This run uses the IHP SG13G2 PDK with a modified .lib file. The gates' delay, capacitance and power values were changed, so the results differ from those of the original IHP SG13G2. The other PDK files (.lef, .gds, wire RC) are unchanged.

==> src/rtl/aes128_key_schedule_ctrl.sv <==
// AES-128 key schedule sequencer: accepts a cipher key, expands it one round per
// cycle through a combinational expansion port, and serves round keys via a read port.

module aes128_key_expansion_port (
    input  logic [127:0] key,
    input  logic [3:0]   round_num,
    output logic [127:0] new_key
);
    // Forward S-box, row 0 in the most significant bits; byte b sits at [2047-8b -: 8].
    localparam logic [2047:0] SBOX = {
        128'h637c777bf26b6fc53001672bfed7ab76, 128'hca82c97dfa5947f0add4a2af9ca472c0,
        128'hb7fd9326363ff7cc34a5e5f171d83115, 128'h04c723c31896059a071280e2eb27b275,
        128'h09832c1a1b6e5aa0523bd6b329e32f84, 128'h53d100ed20fcb15b6acbbe394a4c58cf,
        128'hd0efaafb434d338545f9027f503c9fa8, 128'h51a3408f929d38f5bcb6da2110fff3d2,
        128'hcd0c13ec5f974417c4a77e3d645d1973, 128'h60814fdc222a908846eeb814de5e0bdb,
        128'he0323a0a4906245cc2d3ac629195e479, 128'he7c8376d8dd54ea96c56f4ea657aae08,
        128'hba78252e1ca6b4c6e8dd741f4bbd8b8a, 128'h703eb5664803f60e613557b986c11d9e,
        128'he1f8981169d98e949b1e87e9ce5528df, 128'h8ca1890dbfe6426841992d0fb054bb16
    };

    function automatic logic [7:0] sub_byte(input logic [7:0] b);
        logic [10:0] idx;
        idx = 11'd2047 - {b, 3'b000};
        return SBOX[idx -: 8];
    endfunction

    logic [7:0]  rcon;
    logic [31:0] w0, w1, w2, w3, temp, n0, n1, n2, n3;

    always_comb begin
        case (round_num)
            4'd1:    rcon = 8'h01;
            4'd2:    rcon = 8'h02;
            4'd3:    rcon = 8'h04;
            4'd4:    rcon = 8'h08;
            4'd5:    rcon = 8'h10;
            4'd6:    rcon = 8'h20;
            4'd7:    rcon = 8'h40;
            4'd8:    rcon = 8'h80;
            4'd9:    rcon = 8'h1b;
            4'd10:   rcon = 8'h36;
            default: rcon = 8'h00;
        endcase
    end

    always_comb begin
        w0   = key[127:96];
        w1   = key[95:64];
        w2   = key[63:32];
        w3   = key[31:0];
        temp = {sub_byte(w3[23:16]) ^ rcon, sub_byte(w3[15:8]),
                sub_byte(w3[7:0]), sub_byte(w3[31:24])};
        n0   = w0 ^ temp;
        n1   = w1 ^ n0;
        n2   = w2 ^ n1;
        n3   = w3 ^ n2;
        // Round numbers outside 1..10 have no schedule entry and yield zero.
        new_key = (round_num >= 4'd1 && round_num <= 4'd10) ? {n0, n1, n2, n3} : '0;
    end
endmodule

module aes128_key_schedule_ctrl (
    input  logic         clk,
    input  logic         rst_n,
    input  logic [127:0] key,
    input  logic         key_valid,
    output logic         key_ready,
    input  logic         clear,
    output logic         busy,
    output logic         keys_valid,
    input  logic         rk_rd_en,
    input  logic [3:0]   rk_addr,
    output logic [127:0] rk_data,
    output logic         rk_rd_valid
);
    typedef enum logic [1:0] {IDLE, EXPAND, READY} state_t;

    state_t       state;
    logic [127:0] rk_bank [0:10];
    logic [127:0] wk;
    logic [3:0]   cnt;
    logic [127:0] new_key;

    aes128_key_expansion_port u_expand (
        .key       (wk),
        .round_num (cnt),
        .new_key   (new_key)
    );

    always_ff @(posedge clk) begin
        if (!rst_n || clear) begin
            state       <= IDLE;
            wk          <= '0;
            cnt         <= '0;
            for (int i = 0; i < 11; i++) rk_bank[i] <= '0;
            // Held low while in reset, but a clear leaves the block ready for a key.
            key_ready   <= rst_n;
            busy        <= 1'b0;
            keys_valid  <= 1'b0;
            rk_rd_valid <= 1'b0;
            rk_data     <= '0;
        end else begin
            if (rk_rd_en && keys_valid) begin
                rk_rd_valid <= 1'b1;
                rk_data     <= (rk_addr <= 4'd10) ? rk_bank[rk_addr] : '0;
            end else if (rk_rd_en) begin
                rk_rd_valid <= 1'b0;
                rk_data     <= '0;
            end else begin
                rk_rd_valid <= 1'b0;
            end

            case (state)
                IDLE, READY: begin
                    key_ready <= 1'b1;
                    if (key_valid && key_ready) begin
                        rk_bank[0] <= key;
                        wk         <= key;
                        cnt        <= 4'd1;
                        state      <= EXPAND;
                        busy       <= 1'b1;
                        keys_valid <= 1'b0;
                        key_ready  <= 1'b0;
                    end
                end
                EXPAND: begin
                    rk_bank[cnt] <= new_key;
                    wk           <= new_key;
                    if (cnt == 4'd10) begin
                        cnt        <= 4'd0;
                        state      <= READY;
                        busy       <= 1'b0;
                        keys_valid <= 1'b1;
                        key_ready  <= 1'b1;
                    end else begin
                        cnt <= cnt + 4'd1;
                    end
                end
                default: state <= IDLE;
            endcase
        end
    end
endmodule

==> config.mk <==
export PLATFORM = ihp-sg13g2
export DESIGN_NAME = aes128_key_schedule_ctrl
export DESIGN_NICKNAME = d
export VERILOG_FILES = /design/src/rtl/aes128_key_schedule_ctrl.sv
export SDC_FILE = /design/constraint.sdc
export NUM_CORES = 2
export LEC_CHECK = 0
export ABC_AREA = 1
export BUFFER_PORTS_ARGS = -buffer_cell sg13g2_buf_1
export CAP_MARGIN = 20
export CORE_UTILIZATION = 40
export DETAILED_ROUTE_END_ITERATION = 10
export LIB_FILES = /design/modified/sg13g2_stdcell_typ_1p20V_25C.lib
export PLACE_DENSITY = 0.7
export SETUP_SLACK_MARGIN = 0.2
export SLEW_MARGIN = 15
export SYNTH_ARGS = -nofsm -noshare
export SYNTH_HDL_FRONTEND = slang
export SYNTH_SLANG_ARGS = --single-unit
==> constraint.sdc <==
create_clock -name clk -period 4.1 [get_ports clk]
set_input_delay 0.82 -clock clk [delete_from_list [all_inputs] [get_ports clk]]
set_output_delay 0.82 -clock clk [all_outputs]
set_load 0.02 [all_outputs]
==> ihp-sg13g2_excerpts/config.mk <==
# Excerpt of ihp-sg13g2/config.mk
# A value set with ?= is a default, which the design's own settings replace.
export DONT_USE_CELLS += \
sg13g2_lgcp_1 \
sg13g2_sighold \
sg13g2_slgcp_1 \
sg13g2_dfrbp_2
export CORE_MARGIN ?= 17.5
export PLACE_DENSITY ?= 0.65
export MIN_ROUTING_LAYER    ?= Metal2
export MAX_ROUTING_LAYER    ?= Metal5
==> ihp-sg13g2_excerpts/tech.lef <==
# Excerpt of ihp-sg13g2/lef/sg13g2_tech.lef
LAYER Metal2
  TYPE ROUTING ;
  DIRECTION VERTICAL ;
  PITCH 0.48 ;
  WIDTH 0.20 ;
END Metal2
LAYER Metal3
  TYPE ROUTING ;
  DIRECTION HORIZONTAL ;
  PITCH 0.42 ;
  WIDTH 0.20 ;
END Metal3
LAYER Metal4
  TYPE ROUTING ;
  DIRECTION VERTICAL ;
  PITCH 0.48 ;
  WIDTH 0.20 ;
END Metal4
LAYER Metal5
  TYPE ROUTING ;
  DIRECTION HORIZONTAL ;
  PITCH 0.42 ;
  WIDTH 0.20 ;
END Metal5
# Excerpt of ihp-sg13g2/lef/sg13g2_stdcell.lef
SITE CoreSite
  CLASS CORE ;
  SIZE 0.48 BY 3.78 ;
END CoreSite
==> ihp-sg13g2_excerpts/setRC.tcl <==
# Excerpt of ihp-sg13g2/setRC.tcl
# kohm/um and pF/um, for estimates until the routed wires are extracted.
set_layer_rc -layer Metal2 -resistance 2.53519E-03 -capacitance 1.69121E-04
set_layer_rc -layer Metal3 -resistance 1.54329E-03 -capacitance 1.82832E-04
set_layer_rc -layer Metal4 -resistance 6.31424E-04 -capacitance 1.66454E-04
set_layer_rc -layer Metal5 -resistance 6.84051E-04 -capacitance 8.57431E-05
set_wire_rc -signal -resistance 2.07259E-03 -capacitance 1.73072E-04
set_wire_rc -clock -resistance 2.48603E-03 -capacitance 1.44812E-04
==> ihp-sg13g2_excerpts/modified/cells.lib <==
/* modified .lib: these are not the original PDK's values */
/* An excerpt, not the whole library; the values are the modified ones that the flow read. Cells:
   for some kinds of gate, the type with the most instances after synthesis. It also covers part of
   the worst setup path after layout. Delay tables are given for some arcs of that path, cut to the
   rows and columns near its slews and loads. The other tables are samples, cut to their first index
   points. Other cells, attributes and tables are omitted. */
/* /design/modified/sg13g2_stdcell_typ_1p20V_25C.lib (modified) */
library (sg13g2_stdcell_typ_1p20V_25C) {
  delay_model : table_lookup;
  capacitive_load_unit (1,pf);
  leakage_power_unit : "1pW";
  time_unit : "1ns";
  voltage_unit : "1V";
  nom_voltage : 1.2;
  power_lut_template (POWER_7x7ds1) {
    variable_1 : input_transition_time;
    variable_2 : total_output_net_capacitance;
  }
  lu_table_template (TIMING_DELAY_7x7ds1) {
    variable_1 : input_net_transition;
    variable_2 : total_output_net_capacitance;
  }
  power_lut_template (passive_POWER_7x1ds1) {
    variable_1 : input_transition_time;
  }
  cell (sg13g2_a21oi_1) {
    area : 9.072;
    cell_leakage_power : 136.228;
    pin (Y) {
      direction : "output";
      function : "!((A1*A2)+B1)";
      timing () {
        related_pin : "A2";
        timing_sense : negative_unate;
        timing_type : combinational;
        cell_rise (TIMING_DELAY_7x7ds1) {
          index_1 ("0.0186, 0.0966, 0.174");
          index_2 ("0.001, 0.0234");
          values ( \
            "0.0467037, 0.158483", \
            "0.0706558, 0.186691", \
            "0.0851156, 0.210355" \
          );
        }
      }
      internal_power () {
        related_pin : "B1";
        rise_power (POWER_7x7ds1) {
          index_1 ("0.0186, 0.0966, 0.174");
          index_2 ("0.001, 0.0234");
          values ( \
            "0.00207249, 0.002486", \
            "0.00201756, 0.00225601", \
            "0.00215988, 0.00218527" \
          );
        }
      }
    }
    pin (A1) {
      direction : "input";
      capacitance : 0.00349615;
      rise_capacitance : 0.00346367;
      fall_capacitance : 0.00352863;
    }
    pin (A2) {
      direction : "input";
      capacitance : 0.00353741;
      rise_capacitance : 0.00359115;
      fall_capacitance : 0.00348367;
    }
    pin (B1) {
      direction : "input";
      capacitance : 0.00333882;
      rise_capacitance : 0.00342061;
      fall_capacitance : 0.00325704;
    }
  }
  cell (sg13g2_and2_1) {
    area : 9.072;
    cell_leakage_power : 166.508;
    pin (X) {
      direction : "output";
      function : "(A*B)";
      timing () {
        related_pin : "A";
        timing_sense : positive_unate;
        timing_type : combinational;
        cell_rise (TIMING_DELAY_7x7ds1) {
          index_1 ("0.0186, 0.0966");
          index_2 ("0.001, 0.0234, 0.039");
          values ( \
            "0.0908276, 0.185062, 0.244935", \
            "0.134927, 0.230496, 0.290265" \
          );
        }
      }
    }
    pin (A) {
      direction : "input";
      capacitance : 0.00289852;
      rise_capacitance : 0.00290058;
      fall_capacitance : 0.00289644;
    }
    pin (B) {
      direction : "input";
      capacitance : 0.00289118;
      rise_capacitance : 0.00295203;
      fall_capacitance : 0.00283032;
    }
  }
  cell (sg13g2_buf_1) {
    area : 7.2576;
    cell_leakage_power : 129.071;
    pin (X) {
      direction : "output";
      function : "A";
    }
    pin (A) {
      direction : "input";
      capacitance : 0.00248973;
      rise_capacitance : 0.002522;
      fall_capacitance : 0.00245746;
    }
  }
  cell (sg13g2_buf_8) {
    area : 23.5872;
    pin (X) {
      direction : "output";
      function : "A";
      timing () {
        related_pin : "A";
        timing_sense : positive_unate;
        timing_type : combinational;
        cell_fall (TIMING_DELAY_7x7ds1) {
          index_1 ("0.174, 0.3294, 0.6408");
          index_2 ("0.001, 0.1872");
          values ( \
            "0.193652, 0.300474", \
            "0.249045, 0.363442", \
            "0.324903, 0.45397" \
          );
        }
      }
    }
    pin (A) {
      direction : "input";
      capacitance : 0.00942236;
      rise_capacitance : 0.00957974;
      fall_capacitance : 0.00926499;
    }
  }
  cell (sg13g2_dfrbpq_1) {
    area : 48.9888;
    cell_leakage_power : 612.619;
    pin (Q) {
      direction : "output";
      function : "IQ";
      timing () {
        related_pin : "CLK";
        timing_sense : non_unate;
        timing_type : rising_edge;
        cell_rise (TIMING_DELAY_7x7ds1) {
          index_1 ("0.0186, 0.0966, 0.174");
          index_2 ("0.039, 0.0648");
          values ( \
            "0.283413, 0.360314", \
            "0.324353, 0.400871", \
            "0.351678, 0.428184" \
          );
        }
      }
    }
    pin (CLK) {
      direction : "input";
      capacitance : 0.00360058;
      rise_capacitance : 0.00386016;
      fall_capacitance : 0.00329775;
      internal_power () {
        rise_power (passive_POWER_7x1ds1) {
          index_1 ("0.0186, 0.0966, 0.174");
          values ( \
            "0.0112677, 0.0108737, 0.0109006" \
          );
        }
      }
    }
    pin (D) {
      direction : "input";
      capacitance : 0.00184551;
      rise_capacitance : 0.00183239;
      fall_capacitance : 0.00185864;
    }
    pin (RESET_B) {
      direction : "input";
      capacitance : 0.00661266;
      rise_capacitance : 0.00662557;
      fall_capacitance : 0.00660189;
    }
    ff (IQ,IQN) {
      clear : "RESET_B'";
      clocked_on : "CLK";
      next_state : "D";
    }
  }
  cell (sg13g2_inv_1) {
    area : 5.4432;
    cell_leakage_power : 103.955;
    pin (Y) {
      direction : "output";
      function : "!(A)";
      timing () {
        related_pin : "A";
        timing_sense : negative_unate;
        timing_type : combinational;
        cell_fall (TIMING_DELAY_7x7ds1) {
          index_1 ("0.0186, 0.0966");
          index_2 ("0.001, 0.0234");
          values ( \
            "0.0288315, 0.104615", \
            "0.0575421, 0.170882" \
          );
        }
      }
      internal_power () {
        related_pin : "A";
        rise_power (POWER_7x7ds1) {
          index_1 ("0.0186, 0.0966");
          index_2 ("0.001, 0.0234, 0.039");
          values ( \
            "0.00147282, 0.00189395, 0.00188816", \
            "0.00147238, 0.00165952, 0.00173388" \
          );
        }
      }
    }
    pin (A) {
      direction : "input";
      capacitance : 0.00306817;
      rise_capacitance : 0.00312354;
      fall_capacitance : 0.00301281;
    }
  }
  cell (sg13g2_mux2_1) {
    area : 18.144;
    cell_leakage_power : 438.483;
    pin (X) {
      direction : "output";
      function : "(!S*A0)+(S*A1)";
      timing () {
        related_pin : "A0";
        timing_sense : positive_unate;
        timing_type : combinational;
        cell_rise (TIMING_DELAY_7x7ds1) {
          index_1 ("0.0186, 0.0966");
          index_2 ("0.001, 0.0234");
          values ( \
            "0.120532, 0.228273", \
            "0.174713, 0.282962" \
          );
        }
      }
    }
    pin (A0) {
      direction : "input";
      capacitance : 0.00386496;
      rise_capacitance : 0.00392398;
      fall_capacitance : 0.00380593;
    }
    pin (A1) {
      direction : "input";
      capacitance : 0.00400961;
      rise_capacitance : 0.00406839;
      fall_capacitance : 0.00395082;
    }
    pin (S) {
      direction : "input";
      capacitance : 0.00701993;
      rise_capacitance : 0.00708426;
      fall_capacitance : 0.0069556;
    }
  }
  cell (sg13g2_nand2_1) {
    area : 7.2576;
    cell_leakage_power : 134.868;
    pin (Y) {
      direction : "output";
      function : "!(A*B)";
    }
    pin (A) {
      direction : "input";
      capacitance : 0.00406916;
      rise_capacitance : 0.00412797;
      fall_capacitance : 0.00401035;
    }
    pin (B) {
      direction : "input";
      capacitance : 0.00419915;
      rise_capacitance : 0.0043654;
      fall_capacitance : 0.00403288;
    }
  }
  cell (sg13g2_nand2_2) {
    area : 10.8864;
    pin (Y) {
      direction : "output";
      function : "!(A*B)";
      timing () {
        related_pin : "A";
        timing_sense : negative_unate;
        timing_type : combinational;
        cell_fall (TIMING_DELAY_7x7ds1) {
          index_1 ("0.0966, 0.174, 0.3294");
          index_2 ("0.001, 0.0468");
          values ( \
            "0.0564505, 0.197067", \
            "0.0701329, 0.238778", \
            "0.0885492, 0.304404" \
          );
        }
      }
    }
    pin (A) {
      direction : "input";
      capacitance : 0.00788418;
      rise_capacitance : 0.00801475;
      fall_capacitance : 0.00775363;
    }
    pin (B) {
      direction : "input";
      capacitance : 0.00805551;
      rise_capacitance : 0.00839276;
      fall_capacitance : 0.00771827;
    }
  }
  cell (sg13g2_nor2_1) {
    area : 7.2576;
    cell_leakage_power : 143.458;
    pin (Y) {
      direction : "output";
      function : "!(A+B)";
    }
    pin (A) {
      direction : "input";
      capacitance : 0.00304068;
      rise_capacitance : 0.00301218;
      fall_capacitance : 0.00306918;
    }
    pin (B) {
      direction : "input";
      capacitance : 0.00291906;
      rise_capacitance : 0.00299277;
      fall_capacitance : 0.00284534;
    }
  }
  cell (sg13g2_nor2_2) {
    area : 10.8864;
    pin (Y) {
      direction : "output";
      function : "!(A+B)";
      timing () {
        related_pin : "A";
        timing_sense : negative_unate;
        timing_type : combinational;
        cell_fall (TIMING_DELAY_7x7ds1) {
          index_1 ("0.174, 0.3294, 0.6408");
          index_2 ("0.039, 0.0648");
          values ( \
            "0.17797, 0.223812", \
            "0.238051, 0.29786", \
            "0.326284, 0.407235" \
          );
        }
      }
    }
    pin (A) {
      direction : "input";
      capacitance : 0.00580332;
      rise_capacitance : 0.0057576;
      fall_capacitance : 0.00584904;
    }
    pin (B) {
      direction : "input";
      capacitance : 0.00560432;
      rise_capacitance : 0.00575112;
      fall_capacitance : 0.00545751;
    }
  }
  cell (sg13g2_o21ai_1) {
    area : 9.072;
    cell_leakage_power : 220.354;
    pin (Y) {
      direction : "output";
      function : "!((A1+A2)*B1)";
      timing () {
        related_pin : "A1";
        timing_sense : negative_unate;
        timing_type : combinational;
        cell_rise (TIMING_DELAY_7x7ds1) {
          index_1 ("0.0186, 0.0966");
          index_2 ("0.001, 0.0234, 0.039");
          values ( \
            "0.0728572, 0.243753, 0.360773", \
            "0.10393, 0.279075, 0.396402" \
          );
        }
      }
    }
    pin (A1) {
      direction : "input";
      capacitance : 0.00337155;
      rise_capacitance : 0.00346418;
      fall_capacitance : 0.00327892;
    }
    pin (A2) {
      direction : "input";
      capacitance : 0.0033406;
      rise_capacitance : 0.00352754;
      fall_capacitance : 0.00315366;
    }
    pin (B1) {
      direction : "input";
      capacitance : 0.00320963;
      rise_capacitance : 0.00329962;
      fall_capacitance : 0.00311964;
    }
  }
  cell (sg13g2_or2_1) {
    area : 9.072;
    cell_leakage_power : 224.045;
    pin (X) {
      direction : "output";
      function : "(A+B)";
      timing () {
        related_pin : "A";
        timing_sense : positive_unate;
        timing_type : combinational;
        cell_rise (TIMING_DELAY_7x7ds1) {
          index_1 ("0.0186, 0.0966, 0.174");
          index_2 ("0.001, 0.0234, 0.039");
          values ( \
            "0.0749677, 0.162714, 0.220479", \
            "0.124395, 0.212837, 0.270674", \
            "0.156271, 0.245869, 0.303651" \
          );
        }
      }
    }
    pin (A) {
      direction : "input";
      capacitance : 0.00293781;
      rise_capacitance : 0.00292657;
      fall_capacitance : 0.00294905;
    }
    pin (B) {
      direction : "input";
      capacitance : 0.00273357;
      rise_capacitance : 0.00279526;
      fall_capacitance : 0.00267187;
    }
  }
  cell (sg13g2_tiehi) {
    area : 7.2576;
    cell_leakage_power : 92.3251;
    pin (L_HI) {
      direction : "output";
      function : "1";
    }
  }
  cell (sg13g2_xnor2_1) {
    area : 14.5152;
    cell_leakage_power : 206.453;
    pin (Y) {
      direction : "output";
      function : "!(A^B)";
      timing () {
        related_pin : "B";
        timing_sense : non_unate;
        timing_type : combinational;
        cell_rise (TIMING_DELAY_7x7ds1) {
          index_1 ("0.0186, 0.0966, 0.174, 0.3294, 0.6408");
          index_2 ("0.001, 0.0234, 0.039, 0.0648, 0.108");
          values ( \
            "0.0391262, 0.149574, 0.224293, 0.347651, 0.553944", \
            "0.0626145, 0.179465, 0.254425, 0.377881, 0.584577", \
            "0.0773453, 0.207913, 0.283677, 0.407145, 0.613689", \
            "0.0972826, 0.257713, 0.340471, 0.467415, 0.674255", \
            "0.124361, 0.334048, 0.435171, 0.578989, 0.796291" \
          );
        }
      }
    }
    pin (A) {
      direction : "input";
      capacitance : 0.0062964;
      rise_capacitance : 0.00633358;
      fall_capacitance : 0.00625923;
    }
    pin (B) {
      direction : "input";
      capacitance : 0.00569891;
      rise_capacitance : 0.00572276;
      fall_capacitance : 0.00567505;
    }
  }
}
The following results are with the modified .lib, not the original.
# The excerpt's cells in the synthesized netlist
# lib_cell count total_area_um2
set synth_cell_usage {}
lappend synth_cell_usage {a21oi_1 2029 18407.1}
lappend synth_cell_usage {inv_1 1813 9868.5}
lappend synth_cell_usage {dfrbpq_1 1682 82399.2}
lappend synth_cell_usage {o21ai_1 715 6486.5}
lappend synth_cell_usage {nor2_1 670 4862.6}
lappend synth_cell_usage {nand2_1 659 4782.8}
lappend synth_cell_usage {buf_1 376 2728.9}
lappend synth_cell_usage {buf_8 260 6132.7}
lappend synth_cell_usage {nor2_2 144 1567.6}
lappend synth_cell_usage {xnor2_1 128 1857.9}
lappend synth_cell_usage {mux2_1 118 2141.0}
lappend synth_cell_usage {nand2_2 56 609.6}
lappend synth_cell_usage {and2_1 2 18.1}
lappend synth_cell_usage {or2_1 1 9.1}
lappend synth_cell_usage {tiehi 1 7.3}
lappend synth_cell_usage {{types not in the excerpt (21)} 3061 33284.4}
lappend synth_cell_usage {{all cells} 11715 175163.2}

# Cell delays on the worst setup path of the routed design
# Extracted parasitics: loads include the wires, and delays are computed at the effective capacitance, not at the whole load.
dict set report layout_path_start {
  path_type {register -> register}
  launch_clock_arrival_ns 0.7868
}
# lib_cell arc edge_in_out wire_delay_in_ns in_slew_ns fanout load_pF cell_delay_ns
set layout_arcs {}
lappend layout_arcs {dfrbpq_1 {CLK -> Q} {rise -> rise} 0.0000 0.0457 6 0.0466 0.3197}
lappend layout_arcs {buf_1 {A -> X} {rise -> rise} 0.0009 0.2073 8 0.0692 0.4721}
lappend layout_arcs {nor2_2 {A -> Y} {rise -> fall} 0.0017 0.4424 7 0.0573 0.3170}
lappend layout_arcs {nand2_2 {A -> Y} {fall -> rise} 0.0004 0.2247 3 0.0230 0.1310}
lappend layout_arcs {nand2_2 {A -> Y} {rise -> fall} 0.0002 0.1284 2 0.0132 0.1027}
lappend layout_arcs {a21oi_1 {A2 -> Y} {fall -> rise} 0.0001 0.1231 1 0.0044 0.0934}
lappend layout_arcs {inv_1 {A -> Y} {rise -> fall} 0.0000 0.0802 1 0.0058 0.0739}
lappend layout_arcs {a21oi_1 {A2 -> Y} {fall -> rise} 0.0001 0.0499 1 0.0154 0.1290}
lappend layout_arcs {nand2_1 {B -> Y} {rise -> fall} 0.0004 0.1373 1 0.0163 0.1685}
lappend layout_arcs {a21oi_1 {A2 -> Y} {fall -> rise} 0.0003 0.1323 1 0.0093 0.1219}
lappend layout_arcs {xnor2_1 {B -> Y} {rise -> rise} 0.0001 0.0916 2 0.0102 0.1091}
lappend layout_arcs {xnor2_1 {B -> Y} {rise -> rise} 0.0001 0.1002 3 0.0617 0.3629}
lappend layout_arcs {xnor2_1 {B -> Y} {rise -> rise} 0.0034 0.4348 2 0.0132 0.2032}
lappend layout_arcs {buf_1 {A -> X} {rise -> rise} 0.0001 0.1649 1 0.0328 0.3010}
lappend layout_arcs {nand2_1 {A -> Y} {rise -> fall} 0.0015 0.2171 1 0.0049 0.1112}
lappend layout_arcs {nand2_1 {B -> Y} {fall -> rise} 0.0000 0.0821 1 0.0162 0.1164}
lappend layout_arcs {a21oi_1 {A1 -> Y} {rise -> fall} 0.0004 0.0997 3 0.0315 0.1792}
lappend layout_arcs {buf_8 {A -> X} {fall -> fall} 0.0009 0.2045 7 0.0420 0.2279}
lappend layout_arcs {a21oi_1 {A1 -> Y} {fall -> rise} 0.0015 0.0578 1 0.0065 0.0793}
lappend layout_arcs {inv_1 {A -> Y} {rise -> fall} 0.0001 0.0811 1 0.0049 0.0701}
dict set report layout_capture {
  t_arrival_ns 4.4886
  required_ns 4.7568
  setup_slack_ns 0.2682
}

The following results are with the modified .lib, not the original.
==> out/summary.txt <==
Cell variety after synth: 36
Worst EP required: 4.76 ns
Switching Share: 18.6%
Worst-path clk slew: 0.05 ns
DRC Markers: 0
Final Hold Viols: 0
hold_buf cts: 0
sequential share of the synthesized area: 47.0%
Max Slew Vio Count: 0
post-synthesis cell count: 11715
Pre-antenna DRT Iters: 7
setup tns final: 0 ns
cell area after synthesis: 175000 µm²
first-pass GRT wire length: 709 mm
Synth top area share: 47.0%
Setup crit end kind: flop
grt total ovfl: 0
Clk pwr share: 41.5%
Placed Area: 190000 µm²
Routed WL: 501 mm
RSZ-0062 raised after global routing: yes
Slew headroom: 72.1%
gpl congestion: 0.690
share of layout cells above drive strength 1: 8.43%
startpoint types: flop
Initial Util: 40.3%
vias in the first global route: 87937
final HPWL from detailed placement: 398 mm
TritonCTS Buffers: 260
Nets: 14728
skew final: 0.0353 ns
# setup viols final: 0
power per cell area: 222 nW/µm²
max-fanout violation count: 1
syn avg cell area: 15.0 µm²
Critical Path AT: 4.49 ns
area growth from synthesis to layout: 15.8%
DR vias: 91640
die area: 486000 µm²
Max Cap Viol: 0
Max Clk Rate: 261 MHz
GRT Overall Usage: 12.8%
DRT antenna net count: 0
Final Non-Filler Cells: 14609
violated checks: fanout limit
initial antenna violation count: 31
placed instance count: 14312
Combinational Power Share: 7.7%
sequential power share: 50.7%
Core Box Area: 435000 µm²
hold crit path type: in -> reg
initial drt markers: 8281
Crit Path Max Fanout: 8
post-route worst hold slack: 0.284 ns
Syn. warnings: 1
cell accounting for the most synthesized area: dfrbpq_1
pin count of the biggest net entering global routing: 17
H-tree lvl count: 5
Post-Layout Inst Area: 203000 µm²
DR vias/cell: 6.27
Int Power: 36.6 mW
dominant synthesized flop cell: dfrbpq_1
placement row count: 174
I/O pin total: 269
WL/cell: 34.3 µm
Clock Path Buffers: 4
die width: 697 µm
fin crit period: 3.83 ns
Clock Sinks: 1682
Tap Count: 0
Pleak: 23900 nW
maximum vdd ir drop: 7.75 mV
worst slew pin tran: 0.699 ns
Switching Power: 8.38 mW
Root Buffer: buf_16
final cycle utilization of the critical path: 93.5%
WS Path Type: reg -> reg
status: finished with violations
flops & latches, synth: 1682
die height: 697 µm
CTS tree: built
final design utilization: 46.6%
Worst-Skew Late Latency: 0.81 ns
synth top area cells: dfrbpq_1 47%, a21oi_1 11%, a22oi_1 6.7%
IO buf count: 268
[routing by layer]
metal	track usage (%)	vias up	routed length (µm)
Metal5	0.701	-	9920
Metal4	1.64	536	45700
Metal3	21.0	5023	223000
Metal2	28.5	42175	222000
Metal1	-	43906	-
[synthesized netlist by cell type (all sizes together), types with 62 or more instances]
cell type,count
buf,1118
xnor2,128
dfrbpq,1682
nand2,715
nor3,62
nand2b,459
nor2b,265
a21oi,2104
mux2,118
a22oi,1077
inv,1962
o21ai,715
nand3,411
nor2,814
[cells by family (layout without fill, tap and decap cells)]
logic type | after synthesis | in the layout | share of synthesized area, %
buffers and inverters | 3080 | 4288 | 15.5
xor gates and xnor gates | 153 | 153 | 1.27
DFF | 1682 | 1682 | 47.0
AOI/OAI and AO/OA | 3941 | 3941 | 21.8
muxes | 118 | 118 | 1.22
and+or+nand+nor | 2740 | 2740 | 13.1
other | 1 | 1687 | 0.00414
[state kept, by name (all words and copies together), names as in the netlist]
register       cells
cnt                4
wk               128
state              2
rk_rd_valid        1
rk_data          128
busy               1
rk_bank         1408
key_ready          1
u_expand.rcon      8
keys_valid         1
[worst max-delay path, cell delays in order (launching register included)]
cell      delay [ns]
dfrbpq_1        0.32
buf_1           0.47
nor2_2          0.32
nand2_2         0.13
nand2_2         0.10
a21oi_1         0.09
inv_1           0.07
a21oi_1         0.13
nand2_1         0.17
a21oi_1         0.12
xnor2_1         0.11
xnor2_1         0.36
xnor2_1         0.20
buf_1           0.30
nand2_1         0.11
nand2_1         0.12
a21oi_1         0.18
buf_8           0.23
a21oi_1         0.08
inv_1           0.07
[stage by stage]
step / total power [mW] / worst slack (ns)
floorplan: 25.4 / 1.22
global placement: 26.5 / 0.105
detailed placement: 26.5 / 0.0963
CTS: 44.8 / 0.231
global route: 45.8 / 0.191
finish: 45.0 / 0.268
[path summary, 6_finish.rpt]
check	start	end	depth (start not counted)	slack (ns)
max	wk[26]	rk_bank[7][2]	19	0.27
min	key[121]	rk_bank[0][121]	3	0.28
max reg2reg	wk[26]	rk_bank[7][2]	19	0.27
min reg2reg	rk_data[101]	rk_data[101]	2	0.32
[power groups by stage]
stage | sequential (mW) | clock [mW] | combinational (mW)
2_1_floorplan | 23.1 | 0 | 2.31
3_3_place_gp | 23.1 | 0 | 3.31
3_5_place_dp | 23.2 | 0 | 3.32
4_1_cts | 22.8 | 18.6 | 3.34
5_1_grt | 22.8 | 19.3 | 3.69
6_report | 22.8 | 18.7 | 3.48
[final cells by class]
cell class / instances / area (µm²)
diodes: 5 / 27.2
clock buffers: 275 / 12400
fillers: 25990 / 232000
inverters: 1962 / 11300
multi-input cells: 6952 / 65600
flip-flops and latches: 1682 / 82400
tie cells: 1682 / 12200
repair buffers: 2051 / 18900
[cell usage in the layout, fill, tap and decap left out, types with 25 or more instances in the layout]
master and instances:
buf_1 1551, buf_16 279, buf_2 249, xor2_1 25, buf_8 178, tiehi 1682
nor3_1 53, inv_4 46, nor2_1 665, a22oi_1 1077, nor2_2 149, buf_4 69
dfrbpq_1 1679, a21oi_2 77, mux2_1 118, o21ai_1 715, nand3_1 411, a21oi_1 2027
nand2b_1 458, nand2_2 58, a21o_1 34, inv_1 1813, nand2_1 657, xnor2_1 128
nor2b_1 255, inv_2 90
[what timing repair did]
item / CTS / global route
pin swaps: 1 / 15
gates cloned: 0 / 0
setup endpoints to repair: 8 / 196
setup buffers: 1 / 16
resized for setup: 4 / 32
Power figures use the tool's default switching activity.
